==> config.mk <==
export PLATFORM = ihp-sg13g2
export DESIGN_NAME = ssm_tile_feeder_flat
export DESIGN_NICKNAME = d
export VERILOG_FILES = /design/src/rtl/ssm_tile_feeder_pkg.sv /design/src/rtl/ssm_tile_feeder_if.sv /design/src/rtl/ssm_tile_feeder_scan_cnt.sv /design/src/rtl/ssm_tile_feeder.sv /design/src/flat_wrapper.sv
export SDC_FILE = /design/constraint.sdc
export NUM_CORES = 2
export LEC_CHECK = 0
export BUFFER_PORTS_ARGS = -buffer_cell sg13g2_buf_2
export CAP_MARGIN = 0
export CORE_AREA = 22 22 578 581
export DETAILED_ROUTE_END_ITERATION = 16
export DIE_AREA = 0 0 600 603
export PLACE_DENSITY_LB_ADDON = 0.05
export SYNTH_ARGS = -nofsm -noshare
export SYNTH_HDL_FRONTEND = slang
export SYNTH_SLANG_ARGS = --single-unit
==> constraint.sdc <==
create_clock -name clk -period 1.6 [get_ports clk]
set_input_delay 0.16 -clock clk [delete_from_list [all_inputs] [get_ports clk]]
set_output_delay 0.16 -clock clk [all_outputs]
set_load 0.01 [all_outputs]
==> src/rtl/ssm_tile_feeder_pkg.sv <==
// Shared constants, address-width helper and FSM state type for the SSM tile feeder.
// Module parameters default to these values; the address widths here describe the default build.
package ssm_pkg;

    localparam int DW      = 16;
    localparam int H       = 24;
    localparam int P       = 64;
    localparam int N_TOTAL = 128;
    localparam int N_TILE  = 16;
    localparam int TILES   = N_TOTAL / N_TILE;

    // Bits needed to hold indices 0..n-1, never less than one bit.
    function automatic int addr_w(input int n);
        return (n > 1) ? $clog2(n) : 1;
    endfunction

    localparam int SC_AW = addr_w(H);
    localparam int X_AW  = addr_w(H * P);
    localparam int BC_AW = addr_w(TILES);
    localparam int HP_AW = addr_w(H * P * TILES);

    typedef enum logic [2:0] {
        IDLE,
        FETCH,
        CAPTURE,
        SEND,
        DONE
    } state_e;

endpackage

==> src/rtl/ssm_tile_feeder_if.sv <==
// Tile stream from the feeder to SSMBLOCK_TOP: valid/ready handshake plus scalars, payload and tag.
interface ssm_tile_feeder_if #(
    parameter int DW     = ssm_pkg::DW,
    parameter int N_TILE = ssm_pkg::N_TILE,
    parameter int HPW    = ssm_pkg::X_AW
);

    logic                   tile_valid_o;
    logic                   tile_ready_i;
    logic [DW-1:0]          dt_o;
    logic [DW-1:0]          dt_bias_o;
    logic [DW-1:0]          A_o;
    logic [DW-1:0]          D_o;
    logic [DW-1:0]          x_o;
    logic [N_TILE*DW-1:0]   B_tile_o;
    logic [N_TILE*DW-1:0]   C_tile_o;
    logic [N_TILE*DW-1:0]   hprev_tile_o;
    logic                   tile_last_o;
    logic [HPW-1:0]         hp_idx_o;

    modport master (
        output tile_valid_o, dt_o, dt_bias_o, A_o, D_o, x_o,
               B_tile_o, C_tile_o, hprev_tile_o, tile_last_o, hp_idx_o,
        input  tile_ready_i
    );

    modport slave (
        input  tile_valid_o, dt_o, dt_bias_o, A_o, D_o, x_o,
               B_tile_o, C_tile_o, hprev_tile_o, tile_last_o, hp_idx_o,
        output tile_ready_i
    );

endinterface

==> src/rtl/ssm_tile_feeder_scan_cnt.sv <==
// Nested h/p/t scan counter (t fastest, h slowest) with flat index h*P+p and an end-of-scan flag.
module ssm_scan_cnt
    import ssm_pkg::*;
#(
    parameter int  H     = 2,
    parameter int  P     = 2,
    parameter int  TILES = 2,
    localparam int HW    = addr_w(H),
    localparam int PW    = addr_w(P),
    localparam int TW    = addr_w(TILES),
    localparam int HPW   = addr_w(H * P)
) (
    input  logic           clk,
    input  logic           rst,
    input  logic           clr_i,
    input  logic           adv_i,
    output logic [HW-1:0]  h_o,
    output logic [PW-1:0]  p_o,
    output logic [TW-1:0]  t_o,
    output logic [HPW-1:0] hp_o,
    output logic           last_o
);

    logic [HW-1:0] h_q, h_d;
    logic [PW-1:0] p_q, p_d;
    logic [TW-1:0] t_q, t_d;
    logic          t_wrap, p_wrap, h_wrap;

    assign t_wrap = (t_q == TW'(TILES - 1));
    assign p_wrap = (p_q == PW'(P - 1));
    assign h_wrap = (h_q == HW'(H - 1));

    always_comb begin
        h_d = h_q;
        p_d = p_q;
        t_d = t_q;
        if (clr_i) begin
            h_d = '0;
            p_d = '0;
            t_d = '0;
        end else if (adv_i) begin
            if (!t_wrap) begin
                t_d = t_q + TW'(1);
            end else begin
                t_d = '0;
                if (!p_wrap) begin
                    p_d = p_q + PW'(1);
                end else begin
                    p_d = '0;
                    h_d = h_wrap ? '0 : h_q + HW'(1);
                end
            end
        end
    end

    always_ff @(posedge clk) begin
        if (rst) begin
            h_q <= '0;
            p_q <= '0;
            t_q <= '0;
        end else begin
            h_q <= h_d;
            p_q <= p_d;
            t_q <= t_d;
        end
    end

    assign h_o    = h_q;
    assign p_o    = p_q;
    assign t_o    = t_q;
    assign hp_o   = HPW'(32'(h_q) * 32'(P) + 32'(p_q));
    assign last_o = t_wrap & p_wrap & h_wrap;

endmodule

==> src/rtl/ssm_tile_feeder.sv <==
// Scans every (h,p) pair and its tiles, reads scalars and tile payloads from 1-cycle-latency
// buffers, and presents one registered tile per valid/ready handshake (3 cycles per tile).
module ssm_tile_feeder
    import ssm_pkg::*;
#(
    parameter int  DW      = ssm_pkg::DW,
    parameter int  H       = ssm_pkg::H,
    parameter int  P       = ssm_pkg::P,
    parameter int  N_TOTAL = ssm_pkg::N_TOTAL,
    parameter int  N_TILE  = ssm_pkg::N_TILE,
    localparam int TILES   = N_TOTAL / N_TILE,
    localparam int SC_AW   = addr_w(H),
    localparam int P_AW    = addr_w(P),
    localparam int X_AW    = addr_w(H * P),
    localparam int BC_AW   = addr_w(TILES),
    localparam int HP_AW   = addr_w(H * P * TILES)
) (
    input  logic                 clk,
    input  logic                 rst,
    input  logic                 start_i,
    output logic                 busy_o,
    output logic                 done_o,
    output logic                 rd_en_o,
    output logic [SC_AW-1:0]     sc_addr_o,
    output logic [X_AW-1:0]      x_addr_o,
    output logic [BC_AW-1:0]     bc_addr_o,
    output logic [HP_AW-1:0]     hp_addr_o,
    input  logic [4*DW-1:0]      sc_rdata_i,
    input  logic [DW-1:0]        x_rdata_i,
    input  logic [N_TILE*DW-1:0] B_rdata_i,
    input  logic [N_TILE*DW-1:0] C_rdata_i,
    input  logic [N_TILE*DW-1:0] hprev_rdata_i,
    ssm_tile_feeder_if.master    tile
);

    state_e state_q, state_d;

    logic [SC_AW-1:0] h;
    logic [P_AW-1:0]  p;
    logic [BC_AW-1:0] t;
    logic [X_AW-1:0]  hp;
    logic             scan_last;
    logic             cap_en, adv, clr, valid;

    logic [DW-1:0]        dt_q, dt_bias_q, a_q, d_q, x_q;
    logic [N_TILE*DW-1:0] b_q, c_q, hprev_q;
    logic                 last_q;
    logic [X_AW-1:0]      hp_idx_q;

    ssm_scan_cnt #(
        .H     (H),
        .P     (P),
        .TILES (TILES)
    ) u_cnt (
        .clk    (clk),
        .rst    (rst),
        .clr_i  (clr),
        .adv_i  (adv),
        .h_o    (h),
        .p_o    (p),
        .t_o    (t),
        .hp_o   (hp),
        .last_o (scan_last)
    );

    always_ff @(posedge clk) begin
        if (rst) state_q <= IDLE;
        else     state_q <= state_d;
    end

    always_comb begin
        state_d = state_q;
        unique case (state_q)
            IDLE:    if (start_i) state_d = FETCH;
            FETCH:   state_d = CAPTURE;
            CAPTURE: state_d = SEND;
            SEND:    if (tile.tile_ready_i) state_d = scan_last ? DONE : FETCH;
            DONE:    state_d = IDLE;
            default: state_d = IDLE;
        endcase
    end

    always_comb begin
        rd_en_o = 1'b0;
        busy_o  = 1'b0;
        done_o  = 1'b0;
        cap_en  = 1'b0;
        valid   = 1'b0;
        adv     = 1'b0;
        clr     = 1'b0;
        unique case (state_q)
            IDLE:    ;
            FETCH: begin
                busy_o  = 1'b1;
                rd_en_o = 1'b1;
            end
            CAPTURE: begin
                busy_o = 1'b1;
                cap_en = 1'b1;
            end
            SEND: begin
                busy_o = 1'b1;
                valid  = 1'b1;
                adv    = tile.tile_ready_i;
            end
            DONE: begin
                done_o = 1'b1;
                clr    = 1'b1;
            end
            default: ;
        endcase
    end

    // Addresses follow the counters, which only move on a handshake, so they are stable in FETCH.
    assign sc_addr_o = h;
    assign x_addr_o  = hp;
    assign bc_addr_o = t;
    assign hp_addr_o = HP_AW'(32'(hp) * 32'(TILES) + 32'(t));

    always_ff @(posedge clk) begin
        if (rst) begin
            dt_q      <= '0;
            dt_bias_q <= '0;
            a_q       <= '0;
            d_q       <= '0;
            x_q       <= '0;
            b_q       <= '0;
            c_q       <= '0;
            hprev_q   <= '0;
            last_q    <= 1'b0;
            hp_idx_q  <= '0;
        end else if (cap_en) begin
            {d_q, a_q, dt_bias_q, dt_q} <= sc_rdata_i;
            x_q      <= x_rdata_i;
            b_q      <= B_rdata_i;
            c_q      <= C_rdata_i;
            hprev_q  <= hprev_rdata_i;
            last_q   <= (t == BC_AW'(TILES - 1));
            hp_idx_q <= hp;
        end
    end

    assign tile.tile_valid_o = valid;
    assign tile.dt_o         = dt_q;
    assign tile.dt_bias_o    = dt_bias_q;
    assign tile.A_o          = a_q;
    assign tile.D_o          = d_q;
    assign tile.x_o          = x_q;
    assign tile.B_tile_o     = b_q;
    assign tile.C_tile_o     = c_q;
    assign tile.hprev_tile_o = hprev_q;
    assign tile.tile_last_o  = last_q;
    assign tile.hp_idx_o     = hp_idx_q;

endmodule
==> src/flat_wrapper.sv <==
// flat-port wrapper written by rule: the top's interface ports become plain ports
module ssm_tile_feeder_flat import ssm_pkg::*;
#(
    parameter int  DW      = ssm_pkg::DW,
    parameter int  H       = ssm_pkg::H,
    parameter int  P       = ssm_pkg::P,
    parameter int  N_TOTAL = ssm_pkg::N_TOTAL,
    parameter int  N_TILE  = ssm_pkg::N_TILE,
    localparam int TILES   = N_TOTAL / N_TILE,
    localparam int SC_AW   = addr_w(H),
    localparam int P_AW    = addr_w(P),
    localparam int X_AW    = addr_w(H * P),
    localparam int BC_AW   = addr_w(TILES),
    localparam int HP_AW   = addr_w(H * P * TILES)
)
  (clk, rst, start_i, busy_o, done_o, rd_en_o, sc_addr_o, x_addr_o, bc_addr_o, hp_addr_o, sc_rdata_i, x_rdata_i, B_rdata_i, C_rdata_i, hprev_rdata_i, tile_tile_valid_o, tile_dt_o, tile_dt_bias_o, tile_A_o, tile_D_o, tile_x_o, tile_B_tile_o, tile_C_tile_o, tile_hprev_tile_o, tile_tile_last_o, tile_hp_idx_o, tile_tile_ready_i);
  ssm_tile_feeder_if #(.DW(DW), .N_TILE(N_TILE)) tile_i ();
  input  logic clk;
  input  logic rst;
  input  logic start_i;
  output logic busy_o;
  output logic done_o;
  output logic rd_en_o;
  output logic [SC_AW-1:0] sc_addr_o;
  output logic [X_AW-1:0] x_addr_o;
  output logic [BC_AW-1:0] bc_addr_o;
  output logic [HP_AW-1:0] hp_addr_o;
  input  logic [4*DW-1:0] sc_rdata_i;
  input  logic [DW-1:0] x_rdata_i;
  input  logic [N_TILE*DW-1:0] B_rdata_i;
  input  logic [N_TILE*DW-1:0] C_rdata_i;
  input  logic [N_TILE*DW-1:0] hprev_rdata_i;
  output wire logic [$bits(tile_i.tile_valid_o)-1:0] tile_tile_valid_o;
  output wire logic [$bits(tile_i.dt_o)-1:0] tile_dt_o;
  output wire logic [$bits(tile_i.dt_bias_o)-1:0] tile_dt_bias_o;
  output wire logic [$bits(tile_i.A_o)-1:0] tile_A_o;
  output wire logic [$bits(tile_i.D_o)-1:0] tile_D_o;
  output wire logic [$bits(tile_i.x_o)-1:0] tile_x_o;
  output wire logic [$bits(tile_i.B_tile_o)-1:0] tile_B_tile_o;
  output wire logic [$bits(tile_i.C_tile_o)-1:0] tile_C_tile_o;
  output wire logic [$bits(tile_i.hprev_tile_o)-1:0] tile_hprev_tile_o;
  output wire logic [$bits(tile_i.tile_last_o)-1:0] tile_tile_last_o;
  output wire logic [$bits(tile_i.hp_idx_o)-1:0] tile_hp_idx_o;
  input wire logic [$bits(tile_i.tile_ready_i)-1:0] tile_tile_ready_i;
  assign tile_tile_valid_o = tile_i.tile_valid_o;
  assign tile_dt_o = tile_i.dt_o;
  assign tile_dt_bias_o = tile_i.dt_bias_o;
  assign tile_A_o = tile_i.A_o;
  assign tile_D_o = tile_i.D_o;
  assign tile_x_o = tile_i.x_o;
  assign tile_B_tile_o = tile_i.B_tile_o;
  assign tile_C_tile_o = tile_i.C_tile_o;
  assign tile_hprev_tile_o = tile_i.hprev_tile_o;
  assign tile_tile_last_o = tile_i.tile_last_o;
  assign tile_hp_idx_o = tile_i.hp_idx_o;
  assign tile_i.tile_ready_i = tile_tile_ready_i;
  ssm_tile_feeder #(.DW(DW), .H(H), .P(P), .N_TOTAL(N_TOTAL), .N_TILE(N_TILE)) u_core (.clk(clk), .rst(rst), .start_i(start_i), .busy_o(busy_o), .done_o(done_o), .rd_en_o(rd_en_o), .sc_addr_o(sc_addr_o), .x_addr_o(x_addr_o), .bc_addr_o(bc_addr_o), .hp_addr_o(hp_addr_o), .sc_rdata_i(sc_rdata_i), .x_rdata_i(x_rdata_i), .B_rdata_i(B_rdata_i), .C_rdata_i(C_rdata_i), .hprev_rdata_i(hprev_rdata_i), .tile(tile_i));
endmodule
**After elaboration in Yosys (flattened, before gate mapping)**

Index checks and enable logic that the tools add are counted.
Widths: inputs -> output; s select.

- Register bits after elaboration: 877
- Input bits: 852
- Output and inout bits: 897
- Logic and storage cells: 49

- Add/sub/neg operators: 5
- Equality and inequality tests: 9
- Multiplexer cells: 13
- Bitwise operators: 2
- Reductions and logical operators: 6

Operators with widths:

| operator | number |
|---|---|
| $add 14x3->14 | 1 |
| $mux 3 | 4 |
| $pmux 3 s4 | 1 |
| $add 11x6->11 | 1 |
| $add 6x1->6 const B | 1 |
| $eq 3x2->1 const B | 2 |
| $eq 3x3->1 const B | 2 |
| $eq 6x6->1 const B | 1 |
| $mux 1 | 6 |
| $mux 6 | 1 |
| $add 5x1->5 const B | 1 |
| $eq 5x5->1 const B | 1 |
| $mux 5 | 1 |
| $ne 2x2->1 const B | 2 |
| $reduce_and 2->1 | 2 |
| $add 3x1->3 const B | 1 |
| $eq 3x1->1 const B | 1 |
| $logic_not 3->1 | 1 |
| $reduce_and 3->1 | 1 |
| $reduce_or 3->1 | 1 |
| $and 1x1->1 | 2 |
| $reduce_or 2->1 | 1 |

**Logic depth before layout (Yosys ltp)**

- Depth after elaboration: 6
- Mapped depth: 9

**By module**

A second synthesis with hierarchy kept.

- Cell total of the unflattened synthesis: 4060
- Area total of the unflattened synthesis: 77342.4 um2

Modules (own cells, without submodules):

| module | instances | cells an instance | area each (um2) | sequential area each (um2) |
|---|---|---|---|---|
| ssm_tile_feeder | 1 | 3967 | 75845.5 | 42277.3 |
| ssm_scan_cnt | 1 | 93 | 1496.9 | 685.8 |

**Worst setup path before layout**

OpenSTA, ideal clock, no wires.

- Kind: reg2reg
- From: register u_core.u_cnt.p_q[3], in the netlist u_core.u_cnt.p_o[3]
- To: register u_core.u_cnt.h_q[3], in the netlist u_core.u_cnt.h_o[3]
- Arrival time: 0.946 ns
- Data required time: 1.478 ns
- Path slack: 0.533 ns
- Stages on the path, launching flop included: 7
- Path buffers: 2
- Cell sequence: dfrbpq_1 buf_8 and4_1 nand3_1 buf_4 nor3_2 mux2_1

- Word-level cells in the longest chain between the ends: 2

RTL lines:

| what | line | source |
|---|---|---|
| from (decl) | ssm_tile_feeder_scan_cnt.sv:25 | `logic [PW-1:0] p_q, p_d;` |
| from (signal assigned) | ssm_tile_feeder_scan_cnt.sv:63 | `p_q <= p_d;` |
| $eq 6x6->1 | ssm_tile_feeder_scan_cnt.sv:30 | `assign p_wrap = (p_q == PW'(P - 1));` |
| $reduce_and 3->1 (no source line) | - |  |
| to (signal assigned) | ssm_tile_feeder_scan_cnt.sv:58 | `h_q <= '0;` |
| to (signal assigned) | ssm_tile_feeder_scan_cnt.sv:62 | `h_q <= h_d;` |
| to (decl) | ssm_tile_feeder_scan_cnt.sv:24 | `logic [HW-1:0] h_q, h_d;` |

No other way between the ends.
A chain may end at the register's enable or synchronous reset.

**Final worst setup path**

- From: register u_core.state_q[0]
- To: register u_core.b_q[179], in the netlist u_core.tile.B_tile_o[179]

- Word-level cells in the longest chain between the ends: 2

RTL lines:

| what | line | source |
|---|---|---|
| from (decl) | ssm_tile_feeder.sv:36 | `state_e state_q, state_d;` |
| from (signal assigned) | ssm_tile_feeder.sv:68 | `else state_q <= state_d;` |
| $eq 3x2->1 | ssm_tile_feeder.sv:91 | `unique case (state_q)` |
| $mux 1 | ssm_tile_feeder.sv:91 |  |
| to (signal assigned) | ssm_tile_feeder.sv:135 | `b_q <= B_rdata_i;` |
| to (decl) | ssm_tile_feeder.sv:46 | `logic [N_TILE*DW-1:0] b_q, c_q, hprev_q;` |

No other way between the ends.

==> impl_metrics.yaml <==
status:
  outcome: "complete, but fails checks"
  violations: "fanout limit"
setup_path:
  regToRegEndpoint: "u_core.tile.B_tile_o[179]"
  cp_cell_sequence: "nor2_2 -> and2_2 -> buf_8 -> buf_4 -> buf_8 -> buf_1 -> buf_1 -> nand2_1 -> a21oi_2"
  startpoint: "u_core.state_q[0]"
  slowest_stage: "dfrbpq_1"
  crit_type: "flop to flop"
  end_kind: "flop"
  start_kind: "flop"
  cp_top_family: "buffers and inverters"
  cp_num_cells: 9
  cp.arrival_ns: 1.70
  required_ns: 1.84
  slowest_delay_ns: 0.22
  critPathMaxFanout: 8
  rr_worst_depth: 9
  path_buf_inv: 5
  rr_startpoint: "u_core.state_q[0]"
  reg2reg_slack_ns: 0.14
  endpoint: "u_core.tile.B_tile_o[179]"
floorplan:
  start_util_pct: 23.4
  num_tap_cells: 0
  fp.coreArea_um2: 309000
  fp.dieH_um: 603
  fp.dieW_um: 600
  io_pins: 1749
  die-area_um2: 362000
  num_rows: 147
finish:
  mostFrequentLayoutCell: "buf_2"
  drive_gt1_share_pct: 32.4
  final_cell_mix: "buf_2 (1830), nand2_1 (1625), dfrbpq_1 (877), tiehi (877), dlygate4sd3_1 (850)"
  synthToLayoutAreaGrowth_pct: 57.1
  nets: 8556
routing:
  ant_nets: 0
  drt_wl_total_um: 312000
  drc_errors: 0
  dr_total_vias: 38700
  drtPass1Iterations: 5
  drtIter0Drc: 1729
  wl_per_cell_um: 40.4
  avgViaCountPerCell: 5.02
synthesis:
  syn_inst: 3864
  ys_seq_area_share_pct: 59.5
  synth-simple-area-share_pct: 18.5
  syn_area_um2: 72300
  syn_avg_cell_area_um2: 18.7
  synth_seq_cells: 877
  synth-compound-area-share_pct: 13.8
  yosys_warnings: 1
  ys.flop_type: "dfrbpq_1"
  synth_xor_area_share_pct: 0.0804
  muxShareOfSynthArea_pct: 0.126
  synth_comb_area_leader: "simple AND/OR/NAND/NOR gates"
  yosysUniqueCellTypes: 31
timing:
  relSlewSlack_pct: 87.8
  final.setup.tns_ns: 0
  rsz0062_at_grt: "no"
  drv_fanout: 1
  finClkSkew_ns: 0.0153
  worst_pin_slew_ns: 0.307
  hold_violations: 0
  final_max_slew_viol_count: 0
  clock.fmax_mhz: 686
  min_period_over_period_pct: 91.2
  finalCriticalPeriod_ns: 1.46
  setup_viol_count_final: 0
global_routing:
  grt_remaining_overflow: 0
  grt_pass1_vias: 42200
  antenna_found_initial: 3
  grt_max_degree: 17
  grt_pass1_wl_um: 412000
  grt_usage_pct: 10.8
placement:
  hpwl_um: 268000
  gp_congestion: 0.671
  numPortBuffers: 1748
pwr:
  leakage_nw: 12900
  power.density_nw_per_um2: 503
  finalPower_w: 0.0571
  max-vdd-ir-drop_v: 0.0541
clocking:
  cts.reportedPaths.clkPinSlew_ns: 0.03
  clock_latency_ns: 0.38
  h-tree-depth: 4
  tritoncts: "built"
  cts_buffer_depth: 3
  cts-root-buf: "buf_16"
  cts_buffers: 127
  cts_setup_buffers: 0
  clock-sinks: 877
min_path:
  min-delay-start: "rst"
  min_path_type: "input pin to flop"
job:
  maxCapViolCount: 0
-- cell type report --
class	count	area, um2
fill	20100	195000
sequential	877	43000
timing repair buffer	3162	34800
multi-input combinational	2654	23500
tie	877	6360
clock buffer	130	5880
inverter	5	27.2
antenna	1	5.44
-- tightest hold or removal path, cell delays in order --
cell and delay, ns:
buf_2 0.10, buf_8 0.11, buf_8 0.09, a21oi_1 0.03
-- worst min path at each step --
| stage | endpoint | cells after the start |
|---|---|---|
| final | u_core.tile.hprev_tile_o[150] | 4 |
| after global placement | u_core.tile.C_tile_o[185] | 2 |
| after floorplan | u_core.tile.B_tile_o[0] | 2 |
| after CTS | u_core.tile.B_tile_o[230] | 4 |
| after global routing | u_core.tile.B_tile_o[230] | 4 |
| after detailed placement | u_core.tile.hprev_tile_o[69] | 2 |
-- cell families after synthesis --
| kind of cell | after synthesis |
|---|---|
| flip-flops | 877 |
| AO/OA/AOI/OAI | 874 |
| buffers and inverters | 332 |
| XOR/XNOR | 4 |
| AND/OR/NAND/NOR | 1771 |
| multiplexers | 5 |
| other | 1 |
-- metal layers --
layer | wire length [um] | track usage, % | vias to the layer above
Metal1 | - | - | 20000
Metal2 | 153000 | 23.9 | 18200
Metal3 | 153000 | 19.2 | 513
Metal4 | 5870 | 0.302 | 10
Metal5 | 200 | 0 | -
-- state kept, by name (all words and copies together), names as in the netlist --
name                      count
u_core.tile.dt_o             16
u_core.u_cnt.t_o              3
u_core.tile.C_tile_o        256
u_core.state_q                3
u_core.tile.dt_bias_o        16
u_core.tile.D_o              16
u_core.tile.hp_idx_o         11
u_core.tile.A_o              16
u_core.u_cnt.h_o              5
u_core.tile.tile_last_o       1
u_core.tile.hprev_tile_o    256
u_core.tile.x_o              16
u_core.u_cnt.p_o              6
u_core.tile.B_tile_o        256
-- metrics by stage --
step	instances	worst slack [ns]	util [%]	hold slack, ns	area (um2)
3_5_place_dp	6725	0.0126	30.3	0.287	93700
6_report	7706	0.142	36.7	0.153	114000
3_3_place_gp	6720	0.179	30.3	0.284	93700
5_1_grt	7705	0.0138	36.7	0.0520	113000
4_1_cts	7705	0.00787	36.7	0.0560	113000
2_1_floorplan	4740	0.533	-	0.259	78600
-- synth_stat cells, types with 2 or more instances --
| cell type | instances | area share, % |
|---|---|---|
| nor3_2 | 2 | 0.045 |
| nand2_1 | 1625 | 16 |
| and3_1 | 2 | 0.035 |
| nor2_2 | 2 | 0.030 |
| mux2_1 | 5 | 0.13 |
| nor2b_1 | 3 | 0.038 |
| o21ai_1 | 6 | 0.075 |
| nand3_1 | 6 | 0.075 |
| dfrbpq_1 | 877 | 59 |
| a21oi_1 | 489 | 6.1 |
| nor3_1 | 4 | 0.050 |
| nor2_1 | 8 | 0.080 |
| buf_16 | 48 | 3.0 |
| or3_1 | 6 | 0.11 |
| nand2_2 | 99 | 1.5 |
| nand4_1 | 2 | 0.030 |
| buf_1 | 113 | 1.1 |
| nor4_1 | 3 | 0.045 |
| buf_2 | 51 | 0.64 |
| and2_1 | 6 | 0.075 |
| buf_4 | 44 | 0.88 |
| a21oi_2 | 378 | 7.6 |
| buf_8 | 71 | 2.3 |
| inv_1 | 5 | 0.038 |
| xor2_1 | 3 | 0.060 |
-- what timing repair did --
item                                    CTS  global route
resized for setup                         0             6
hold endpoints to repair                850             0
hold buffers                            850             0
endpoints found under the setup margin    0            40
-- power by group --
part,switching (W),internal [W]
sequential,0.000383,0.0311
clock,0.00705,0.0117
combinational,0.00364,0.00317
total,0.0111,0.0461
No activity file was read; power rests on OpenSTA's default activity.
